## config.mk

```make
export PLATFORM = asap7
export DESIGN_NAME = pipe_skid_buffer
export DESIGN_NICKNAME = d
export VERILOG_FILES = /design/src/rtl/pipe_skid_pkg.sv /design/src/rtl/pipe_skid_ctrl.sv /design/src/rtl/pipe_skid_buffer.sv
export SDC_FILE = /design/constraint.sdc
export NUM_CORES = 1
export LEC_CHECK = 0
export ABC_AREA = 1
export ABC_CLOCK_PERIOD_IN_PS = 535
export BUFFER_PORTS_ARGS = -buffer_cell BUFx4_ASAP7_75t_R
export CORE_UTILIZATION = 30
export CORNER = WC
export CTS_BUF_LIST = BUFx8_ASAP7_75t_R
export CTS_CLUSTER_SIZE = 24
export DETAILED_ROUTE_END_ITERATION = 12
export PLACE_DENSITY = 0.48
export RECOVER_POWER = 25
export SLEW_MARGIN = 30
export SYNTH_ARGS = -nofsm -noshare
export SYNTH_HDL_FRONTEND = slang
export SYNTH_SLANG_ARGS = --single-unit
export TNS_END_PERCENT = 10
```

## constraint.sdc

```tcl
# times in ps, capacitances in fF
create_clock -name clk_i -period 535 [get_ports clk_i]
set_input_delay 80.25 -clock clk_i [delete_from_list [all_inputs] [get_ports clk_i]]
set_output_delay 80.25 -clock clk_i [all_outputs]
set_load 5 [all_outputs]
```

## src/rtl/pipe_skid_pkg.sv

```systemverilog
// ----------------------------------------------------------------------------
// pipe_skid_pkg : shared types and constants for the two-entry skid buffer
// Revision 1.0
// ----------------------------------------------------------------------------
`default_nettype none

package pipe_skid_pkg;

   localparam int unsigned WIDTH_DEFAULT = 32;

   typedef enum logic [1:0] {
      ST_EMPTY = 2'b00,
      ST_BUSY  = 2'b01,
      ST_FULL  = 2'b10
   } state_e;

endpackage

`default_nettype wire

```

## src/rtl/pipe_skid_ctrl.sv

```systemverilog
// ----------------------------------------------------------------------------
// pipe_skid_ctrl : occupancy state machine and data-register load enables
// Revision 1.0
// ----------------------------------------------------------------------------
`default_nettype none

module pipe_skid_ctrl
   import pipe_skid_pkg::*;
(
   input  logic       clk_i,
   input  logic       rst_ni,
   input  logic       flush_i,
   input  logic       in_valid_i,
   input  logic       out_ready_i,
   output logic       in_ready_o,
   output logic       out_valid_o,
   output logic [1:0] count_o,
   output logic       ld_main_in_o,
   output logic       ld_main_skid_o,
   output logic       ld_skid_in_o
);

   state_e state_q;
   state_e state_d;
   logic   w_in_fire;
   logic   w_out_fire;

   // Ready decodes from registered state only, never from out_ready_i.
   assign in_ready_o  = (state_q != ST_FULL) & rst_ni;
   assign out_valid_o = (state_q != ST_EMPTY);
   assign w_in_fire   = in_valid_i & in_ready_o;
   assign w_out_fire  = out_valid_o & out_ready_i;

   always_ff @(posedge clk_i or negedge rst_ni) begin
      if (!rst_ni) begin
         state_q <= ST_EMPTY;
      end else begin
         state_q <= state_d;
      end
   end

   always_comb begin
      state_d = state_q;
      if (flush_i) begin
         state_d = ST_EMPTY;
      end else begin
         case (state_q)
            ST_EMPTY: if (w_in_fire) state_d = ST_BUSY;
            ST_BUSY: begin
               if (w_in_fire && !w_out_fire)      state_d = ST_FULL;
               else if (!w_in_fire && w_out_fire) state_d = ST_EMPTY;
            end
            ST_FULL:  if (w_out_fire) state_d = ST_BUSY;
            default:  state_d = ST_EMPTY;
         endcase
      end
   end

   always_comb begin
      ld_main_in_o   = 1'b0;
      ld_main_skid_o = 1'b0;
      ld_skid_in_o   = 1'b0;
      count_o        = 2'd0;
      case (state_q)
         ST_BUSY: count_o = 2'd1;
         ST_FULL: count_o = 2'd2;
         default: count_o = 2'd0;
      endcase
      if (!flush_i) begin
         ld_main_in_o   = w_in_fire & ((state_q == ST_EMPTY) |
                                       ((state_q == ST_BUSY) & w_out_fire));
         ld_skid_in_o   = w_in_fire & (state_q == ST_BUSY) & ~w_out_fire;
         ld_main_skid_o = w_out_fire & (state_q == ST_FULL);
      end
   end

endmodule

`default_nettype wire

```

## src/rtl/pipe_skid_buffer.sv

```systemverilog
// ----------------------------------------------------------------------------
// pipe_skid_buffer : two-entry elastic pipeline register with flush
// Revision 1.0
// ----------------------------------------------------------------------------
`default_nettype none

module pipe_skid_buffer
   import pipe_skid_pkg::*;
#(
   parameter int unsigned WIDTH = WIDTH_DEFAULT
) (
   input  logic             clk_i,
   input  logic             rst_ni,
   input  logic             flush_i,
   input  logic             in_valid_i,
   input  logic [WIDTH-1:0] in_data_i,
   output logic             in_ready_o,
   output logic             out_valid_o,
   output logic [WIDTH-1:0] out_data_o,
   input  logic             out_ready_i,
   output logic [1:0]       count_o
);

   logic [WIDTH-1:0] main_q;
   logic [WIDTH-1:0] main_d;
   logic [WIDTH-1:0] skid_q;
   logic [WIDTH-1:0] skid_d;
   logic             w_ld_main_in;
   logic             w_ld_main_skid;
   logic             w_ld_skid_in;

   pipe_skid_ctrl u_ctrl (
      .clk_i          (clk_i),
      .rst_ni         (rst_ni),
      .flush_i        (flush_i),
      .in_valid_i     (in_valid_i),
      .out_ready_i    (out_ready_i),
      .in_ready_o     (in_ready_o),
      .out_valid_o    (out_valid_o),
      .count_o        (count_o),
      .ld_main_in_o   (w_ld_main_in),
      .ld_main_skid_o (w_ld_main_skid),
      .ld_skid_in_o   (w_ld_skid_in)
   );

   always_comb begin
      main_d = main_q;
      skid_d = skid_q;
      if (w_ld_main_in)        main_d = in_data_i;
      else if (w_ld_main_skid) main_d = skid_q;
      if (w_ld_skid_in)        skid_d = in_data_i;
   end

   always_ff @(posedge clk_i or negedge rst_ni) begin
      if (!rst_ni) begin
         main_q <= '0;
         skid_q <= '0;
      end else begin
         main_q <= main_d;
         skid_q <= skid_d;
      end
   end

   assign out_data_o = main_q;

endmodule

`default_nettype wire

```

==> results.md, run 1 <==
- Pleak: 675 nW
- RSZ-0062 raised after global routing: false
- Max-cap check violation count: 0
- Largest net degree at the start of global routing: 67
- Routed length per instance: between 1.5 and 2 um
- Sw Share: 0.381
- Synth warn: 1
- CTS tree: built
- Initial Utilization: 0.306
- Post-DP Area: 70.6 sq um
- Delay-heaviest family, CP: simple AND/OR/NAND/NOR gates
- CP Class: flop to flop
- Crit. End Element: flop
- Hold Path Stages: 3
- FF-to-FF setup slack: 67 ps
- Via/cell ratio: 5.71
- First-pass GRT wire length: between 1500 and 2000 um
- Synth area leader: DFFASRHQNx1
- Post-CTS resize count: 0
- Clock Tree Buf Depth: 2
- DR WL M3: 588 um
- Achievable clock frequency: 2140 MHz
- Worst Hold End: out_data_o[4]
- Post-synth top area share: 0.427
- Antenna Cells: 0
- Final Hold Vio Count: 0
- Wl on M2: between 500 and 600 um
- Tcrit/Tclk final: 0.874
- Nets: 590
- Area grow syn2layout: 24.1%
- Max-slew violation count: between 60 and 70
- Total Routing Usage GR: 0.0620
- Critical path startpoint: u_ctrl.state_q[0]
- Synthesized flop and latch total: 66
- Slowest CP cell: DFFASRHQNx1
- Antenna viol nets, final: 0
- IO Count: 73
- Failing checks: max-slew violations
- Clock power share: 0.205
- Via count: 3767
- GPL Wtd Cong: 0.529
- Run status: finished with violations
- Die height: roughly 16 um
- Post-Route WL: 1230 um
- Relative slew slack: -0.400
- Reg-to-reg endpoint: out_data_o[8]
- Worst-Margin Slew: 448 ps
- Vias in the first global route: 3819
- Root Driver: BUFx8
- CTS buffer count: 9
- Yosys cell types: 22
- Post-DP HPWL: just over 800 um
- # clock sinks: 66
- Commonest non-fill, non-tap cell in the layout: NAND2x1
- DRC: 0
- Sw power: 187 uW
- CP arrival: 536 ps
- Most frequent cells in the layout: 83 x NAND2x1, 72 x BUFx4, 71 x INVx1
- Ranking of synthesized cells by area: DFFASRHQNx1 43%, NAND2x1 12%, NAND3x1 8.7%
- Post-CTS Hold Fix Bufs: 0
- Final clock skew: approximately 3.4 ps
- Detailed Routing Iterations Pass 1: 3
- Worst path cell trace: NAND2x1 > NOR2x2 > BUFx2 > AND2x2 > AOI21x1 > NAND2x2
- Reg-to-Reg Start: u_ctrl.state_q[0]
- M4 WL: 83 um
- Clock Latency Late Sink: 75 ps
- Site Rows: 51
- Hold crit path type: primary input to flop
- Post-Synthesis Cells: 414
- Post-CTS setup buffer count: 0
- Synthesized cell area: 58.7 sq um
- TNS Setup: 0 ps
- Slowest stage delay, CP: 150 ps
- R2R depth: 6
- Core area: 192 sq um
- Critical Path Fanout Max: 32
- # port buffers: 72
- Share of total power in sequential cells: 0.362
- Worst VDD drop: ~0.0017 V
- WP buf/inv: 1
- First-iteration detailed-routing DRC count: 56
- Critical Path Start Type: flop
- Clk slew on worst S/H paths: between 20 and 25 ps
- Mean post-synth cell area: 0.142 sq um
- Die area: 255 sq um
- Fin area: between 70 and 80 sq um
- Htree depth: 3
- Sequential fraction of the synthesis area: 0.427
- Layout cell share with drive strength beyond 1: 0.289
- Comb pwr share: 0.433
- Hold Crit Start: in_data_i[4]
- Pwr dens: a little under 7000 nW/um^2
- Die width: 16.0 um
- Internal: 303 uW
- Minimum clock period: 468 ps
- Req. time, crit path: 603 ps
- # setup viols final: 0
- Total grt overflow: 0
==> Yosys cell counts <==
library cell	count
INVx2	2
INVx1	72
AND2x2	32
NAND3x1	32
NAND2x1	83
BUFx2	4
TIEHIx1	1
BUFx4	1
NAND2x2	20
AO21x1	1
DFFASRHQNx1	66
NOR2x2	4
BUFx3	6
BUFx6f	8
BUFx5	1
BUFx4f	3
OAI21x1	34
AND3x1	1
NOR3x1	1
AOI21x1	36
OAI22x1	1
NOR2x1	5
==> tightest hold or removal path: cells and delay by family <==
kind            cells  cell delay [ps]
simple gates        1               11
compound gates      1               17
buf+inv             1               36
==> worst max-delay path by stage <==
| stage | to | cells past startpoint | slack [ps] |
|---|---|---|---|
| 2_1_floorplan | out_data_o[10] | 7 | 147 |
| 3_3_place_gp | out_data_o[21] | 6 | 70 |
| 6_report | out_data_o[8] | 6 | 67 |
| 4_1_cts | out_data_o[8] | 6 | 63 |
| 5_1_grt | out_data_o[24] | 6 | 45 |
| 3_5_place_dp | out_data_o[8] | 6 | 63 |
==> cells by family (layout without fill, tap and decap cells) <==
kind of cell,Yosys count,count (layout),synth area share
compound gates,72,72,0.143
buf+inv,97,176,0.0992
flops,66,66,0.427
other cells,1,66,0.000746
simple gates,178,178,0.330
==> final cells by class <==
type                    instances  area [sq um]
repair buffers                 86          8.60
inverters                      74          3.30
fillers                       975           119
well taps                     102          2.97
clock inverters                 5         0.335
multi-input cells             250          27.8
flip-flops and latches         66          25.0
clock buffers                  11          1.92
tie cells                      66          2.89
==> sequential cells by signal (all words and copies together) (netlist names) <==
register / count
u_ctrl.state_q: 2
out_data_o: 32
skid_q: 32
==> power by group through the flow <==
stage                     clock network [mW]  logic, mW  registers [mW]
final                                  0.100      0.213           0.178
after global routing                   0.106      0.225           0.180
after CTS                              0.103      0.216           0.178
after detailed placement                   0      0.215           0.180
after global placement                     0      0.213           0.180
after floorplan                            0      0.166           0.177
==> through the flow <==
| step | hold slack, ps | utilization | power (mW) | cells | setup WS, ps |
|---|---|---|---|---|---|
| after detailed placement | 95.9 | 0.368 | 0.395 | 644 | 63.4 |
| after global routing | 41.1 | 0.380 | 0.511 | 660 | 44.5 |
| after global placement | 95.4 | 0.368 | 0.393 | 644 | 70.5 |
| final | 43.6 | 0.380 | 0.491 | 660 | 67.2 |
| after floorplan | 52.0 | - | 0.344 | 479 | 147 |
| after CTS | 41.3 | 0.380 | 0.496 | 660 | 63.1 |
==> layer usage <==
| layer | share of wire | global-route usage |
|---|---|---|
| M6 | 0 | 0 |
| M5 | 0.044 | 0.0243 |
| M3 | 0.48 | 0.122 |
| M7 | 0 | 0 |
| M4 | 0.067 | 0.0228 |
| M2 | 0.41 | 0.134 |
(Power assumes the default switching activity.)
==> run 2: changes to the inputs <==
- CORE_UTILIZATION: 30 -> 35
- PLACE_DENSITY: 0.48 -> 0.54
==> run 2 against run 1 <==
The run now ends clean. Setup slack worse by 2.7 ps. Non-clock buffer count unchanged. Design area up 0.26%. Routed wire length down 7.1%. Clock skew up 0.89 ps. Global-route usage up 0.41 points. First-iteration DRC count up 30%. Sequential power about the same. Sequential share of layout area down 0.089 points. Critical endpoint is now out_data_o[7].
==> results.md, run 2 (same netlist as run 1, synthesis figures left out) <==
- First-pass GRT wire length: 1880 um (-5.7%)
- Antenna Cells: 0 (unchanged)
- Htree depth: 3 (unchanged)
- Slowest stage delay, CP: 150 ps (about the same)
- CP Class: flop to flop
- Utilization after layout: 0.446 (+0.0662)
- Req. time, crit path: 601 ps (-2 ps)
- Worst VDD drop: 0.00168 V (+1.4%)
- Clk slew on worst S/H paths: 22 ps (-2 ps)
- Max-slew violation count: 0 (-100%)
- Register area: 25.0 sq um (unchanged)
- Post-Route WL: 1150 um (-7.1%)
- Antenna viol nets, final: 0 (unchanged)
- Routed length per instance: 1.76 um (-5.9%)
- TNS Setup: 0 ps (unchanged)
- Finished Layout Cells: 652 (-1.2%)
- Total Routing Usage GR: 0.0661 (+0.00406)
- Slowest CP cell: DFFASRHQNx1
- Largest net degree at the start of global routing: 66 (-1.5%)
- # setup viols final: 0 (unchanged)
- IO Count: 73 (unchanged)
- M4 WL: 71 um (-14%)
- Final WS setup: 64.6 ps (-2.66 ps)
- Area grow syn2layout: 24.5%
- Die height: 14.9 um (-6.5%)
- Critical Path Start Type: flop
- Layout cell share with drive strength beyond 1: 0.287 (-0.00179)
- Worst-Margin Slew: 214 ps (-234 ps)
- CTS buffer count: 9 (unchanged)
- Pwr dens: 6850 nW/um^2 (+1.6%)
- Worst slack at placement: 60.6 ps (-2.80 ps)
- Clock Tree Buf Depth: 2 (unchanged)
- Pleak: 683 nW (+1.2%)
- GPL Wtd Cong: 0.509 (-3.8%)
- Final Hold Vio Count: 0 (unchanged)
- Post-DP HPWL: 773 um (-5.8%)
- DRC: 0 (unchanged)
- Nets: 590 (unchanged)
- Max-cap check violation count: 0 (unchanged)
- DR WL M3: 522 um (-11%)
- Crit. End Element: flop
- Root Driver: BUFx8
- Wl on M2: 499 um (-1.6%)
- Worst path cell trace: NAND2x1 > NOR2x2 > BUFx2 > AND2x2 > AOI21x1 > NAND2x2
- # port buffers: 72 (unchanged)
- Core area: 164 sq um (-15%)
- Via count: 3787 (+0.53%)
- WP buf/inv: 1 (unchanged)
- CP arrival: 537 ps (about the same)
- Achievable clock frequency: 2130 MHz (-0.56%)
- Critical Path Fanout Max: 32 (unchanged)
- Placed cell count: 633 (-1.7%)
- Initial Utilization: 0.358 (+0.0524)
- Detailed Routing Iterations Pass 1: 4 (+1)
- Final clock skew: 4.29 ps (+0.885 ps)
- Most frequent cells in the layout: 83 x NAND2x1, 72 x INVx1, 72 x BUFx4
- # clock sinks: 66 (unchanged)
- Filler instances: 835 (-14%)
- Area of the multi-input gates: 27.8 sq um (unchanged)
- Clock Latency Late Sink: 75 ps (about the same)
- Vias in the first global route: 3720 (-2.6%)
- Final hold slack: 22.8 ps (-20.8 ps)
- Run status: completed
- Die area: 223 sq um (-13%)
- Relative slew slack: 0.330 (+0.730)
- Post-CTS resize count: 0 (unchanged)
- Commonest non-fill, non-tap cell in the layout: NAND2x1
- Minimum clock period: 470 ps (+2.66 ps)
- Via/cell ratio: 5.81 (+1.8%)
- Site Rows: 47 (-7.8%)
- Total grt overflow: 0 (unchanged)
- Hold crit path type: primary input to asynchronous set/reset pin
- Tcrit/Tclk final: 0.879 (+0.00496)
- CTS tree: built
- Die width: 14.9 um (-6.5%)
- Delay-heaviest family, CP: simple AND/OR/NAND/NOR gates
- RSZ-0062 raised after global routing: false
- Post-CTS setup buffer count: 0 (unchanged)
- First-iteration detailed-routing DRC count: 73 (+30%)
==> run 2: timing repair <==
| action | in CTS | in global routing |
|---|---|---|
| setup endpoints to repair | 0 | 0 |
| hold buffers | 1 | 0 |
| endpoints found under the hold margin | 1 | 0 |
==> run 2: per-stage QoR <==
stage          power, mW  cell area, sq um
2_1_floorplan      0.344              61.5
3_3_place_gp       0.391              70.1
3_5_place_dp       0.393              70.1
4_1_cts            0.505              72.7
5_1_grt            0.521              73.0
6_report           0.500              73.0
==> run 2: layout make-up <==
type / count / share of cell area
flip-flops and latches: 66 / 0.343
clock buffers: 14 / 0.0336
multi-input cells: 250 / 0.380
well taps: 94 / 0.0375
repair buffers: 86 / 0.120
tie cells: 66 / 0.0395
inverters: 74 / 0.0451
clock inverters: 2 / 0.00140
==> run 2: layer usage <==
metal | up-vias | share of wire | track usage
M1 | 1466 | - | -
M2 | 2128 | 0.44 | 0.155
M3 | 144 | 0.46 | 0.121
M4 | 49 | 0.062 | 0.0198
M5 | 0 | 0.046 | 0.0294
M6 | 0 | 0 | 0
M7 | - | 0 | 0
==> run 2: final timing paths <==
| check | startpoint | endpoint | slack, ps | cells after the start |
|---|---|---|---|---|
| max in group asynchronous | rst_ni | skid_q[2] | 209 | 5 |
| hold reg to reg | skid_q[1] | skid_q[1] | 96 | 3 |
| hold / removal | rst_ni | u_ctrl.state_q[0] | 23 | 2 |
| setup reg to reg | u_ctrl.state_q[0] | out_data_o[7] | 65 | 6 |
| min in group clk_i | in_data_i[12] | out_data_o[12] | 46 | 3 |
| setup / recovery | u_ctrl.state_q[0] | out_data_o[7] | 65 | 6 |
==> run 2: power breakdown <==
group	switching, mW	internal [mW]
Clock	0.0412	0.0696
Sequential	0.0130	0.164
Combinational	0.129	0.0818
Total	0.183	0.316
==> run 3: changes to the inputs <==
--- a/config.mk
+++ b/config.mk
@@ -15,2 +15,3 @@
 export DETAILED_ROUTE_END_ITERATION = 12
+export MAX_ROUTING_LAYER = M5
 export PLACE_DENSITY = 0.54
==> constraint.sdc (replaced) <==
# times in ps, capacitances in fF
create_clock -name clk_i -period 535 [get_ports clk_i]
set_input_delay 53.5 -clock clk_i [delete_from_list [all_inputs] [get_ports clk_i]]
set_output_delay 53.5 -clock clk_i [all_outputs]
set_load 5 [all_outputs]
==> run 3 against run 2 <==
The flow now finishes with violations (max-slew violations). Worst hold slack lost 3.7 ps. Die area is the same. Critical path depth grew 1. Fmax shrank 1.0%. Global-route usage grew 2.1 points. Count of clock-buffer cells in the layout shrank 4.
==> results.md, run 3 (same netlist as run 1, synthesis figures left out) <==
- Run status: finished with violations
- Failing checks: max-slew violations
- Initial Utilization: 0.358 (unchanged)
- Max-cap check violation count: 0 (unchanged)
- Via/cell ratio: 5.76 (-0.81%)
- Achievable clock frequency: 2100 MHz (-1.0%)
- CTS buffer count: 9 (unchanged)
- Total grt overflow: 0 (unchanged)
- Root Driver: BUFx8
- First-iteration detailed-routing DRC count: 48 (-34%)
- Via count: 3739 (-1.3%)
- TNS Setup: 0 ps (unchanged)
- Area grow syn2layout: 23.1%
- Delay-heaviest family, CP: flip-flops
- Die width: 14.9 um (unchanged)
- Antenna viol nets, final: 0 (unchanged)
- Antenna Cells: 0 (unchanged)
- Post-DP HPWL: 756 um (-2.3%)
- Post-DP Area: 70.0 sq um (-0.19%)
- Utilization after layout: 0.441 (-0.00499)
- Pleak: 665 nW (-2.7%)
- Clock Latency Late Sink: 75 ps (about the same)
- Pwr dens: 6710 nW/um^2 (-2.0%)
- Wl on M2: 502 um (+0.60%)
- Final hold slack: 19.1 ps (-3.68 ps)
- IO Count: 73 (unchanged)
- WP buf/inv: 2 (+1)
- Detailed Routing Iterations Pass 1: 2 (-2)
- # clock sinks: 66 (unchanged)
- Critical Path Fanout Max: 32 (unchanged)
- # port buffers: 72 (unchanged)
- Minimum clock period: 475 ps (+4.85 ps)
- Slowest stage delay, CP: 150 ps (about the same)
- First-pass GRT wire length: 1920 um (+2.4%)
- Worst slack at placement: 58.7 ps (-1.93 ps)
- Site Rows: 47 (unchanged)
- Commonest non-fill, non-tap cell in the layout: NAND2x1
- Final WS setup: 59.7 ps (-4.85 ps)
- RSZ-0062 raised after global routing: false
- Largest net degree at the start of global routing: 65 (-1.5%)
- GPL Wtd Cong: 0.559 (+9.9%)
- Core area: 164 sq um (unchanged)
- Routed length per instance: 1.76 um (+0.11%)
- Worst VDD drop: 0.00151 V (-9.9%)
- Clk slew on worst S/H paths: 23 ps (about the same)
- Worst-Margin Slew: 448 ps (+233 ps)
- Vias in the first global route: 3801 (+2.2%)
- Relative slew slack: -0.398 (-0.728)
- Most frequent cells in the layout: 83 x NAND2x1, 72 x BUFx4, 71 x INVx1
- Filler instances: 883 (+5.7%)
- Crit. path cell count: 7 (+1)
- Layout cell share with drive strength beyond 1: 0.285 (-0.00205)
- # setup viols final: 0 (unchanged)
- R2R depth: 7 (+1)
- CP Class: flop to flop
- Req. time, crit path: 579 ps (-22 ps)
- Post-Route WL: 1140 um (-0.35%)
- Hold Path Stages: 3
- Clock Tree Buf Depth: 2 (unchanged)
- Finished Layout Cells: 649 (-0.46%)
- Critical Path Start Type: flop
- DR WL M3: 532 um (+1.9%)
- Power Total: 485 uW (-3.1%)
- Fin area: 72.2 sq um (-1.1%)
- Die height: 14.9 um (unchanged)
- Hold crit path type: primary input to flop
- Htree depth: 3 (unchanged)
- Placed cell count: 631 (-0.32%)
- DRC: 0 (unchanged)
- Crit. End Element: flop
- M4 WL: 56 um (-21%)
- Tcrit/Tclk final: 0.888 (+0.00906)
- CP arrival: 519 ps (-17 ps)
- Final Hold Vio Count: 0 (unchanged)
- Worst path cell trace: INVx2 > OAI21x1 > NOR2x2 > AOI21x1 > BUFx5 > NAND2x1 > NAND2x2
- Slowest CP cell: DFFASRHQNx1
- Max-slew violation count: 65 (+65)
- Total Routing Usage GR: 0.0874 (+0.0213)
- Final clock skew: 4.04 ps (-0.242 ps)
- CTS tree: built
- Nets: 587 (-0.51%)
- Die area: 223 sq um (unchanged)
==> run 3: per-layer routing <==
| metal | global-route usage | share of wire |
|---|---|---|
| M2 | 0.162 | 0.44 |
| M6 | - | 0 |
| M5 | 0.0287 | 0.044 |
| M7 | - | 0 |
| M3 | 0.123 | 0.47 |
| M4 | 0.0172 | 0.049 |
==> run 3: power breakdown <==
group          internal [mW]  switching (mW)  leakage, nW  total (mW)
Clock                 0.0521          0.0433         38.0      0.0955
Sequential             0.165          0.0130          148       0.178
Combinational         0.0813           0.130          479       0.211
Total                  0.298           0.186          665       0.485
==> run 3: worst reg2reg max path: stages, from the launching register on <==
cell and delay (ps):
DFFASRHQNx1 150, INVx2 37, OAI21x1 40, NOR2x2 40, AOI21x1 22, BUFx5 80
NAND2x1 49, NAND2x2 26
==> run 3: what timing repair did <==
item | CTS | global route
endpoints found under the setup margin | 0 | 0
hold buffers | 2 | 0
setup buffers | 0 | 0
gates resized for setup | 0 | 0
endpoints found under the hold margin | 2 | 0
==> run 3: final timing paths <==
path	from	end	slack [ps]
min	in_data_i[17]	out_data_o[17]	19
min reg2reg	skid_q[22]	skid_q[22]	96
min in group asynchronous	rst_ni	u_ctrl.state_q[0]	29
max in group asynchronous	rst_ni	out_data_o[9]	300
max reg2reg	u_ctrl.state_q[0]	out_data_o[24]	60
max	u_ctrl.state_q[0]	out_data_o[24]	60
==> run 3: layout make-up <==
class                      count  area, sq um  share of cell area
multi-input combinational    250         27.8               0.385
sequential                    66         25.0               0.347
timing repair buffer          83         8.34               0.116
inverter                      74         3.30              0.0456
tie                           66         2.89              0.0400
tap                           94         2.74              0.0380
clock buffer                  10         1.75              0.0242
clock inverter                 6        0.379             0.00525
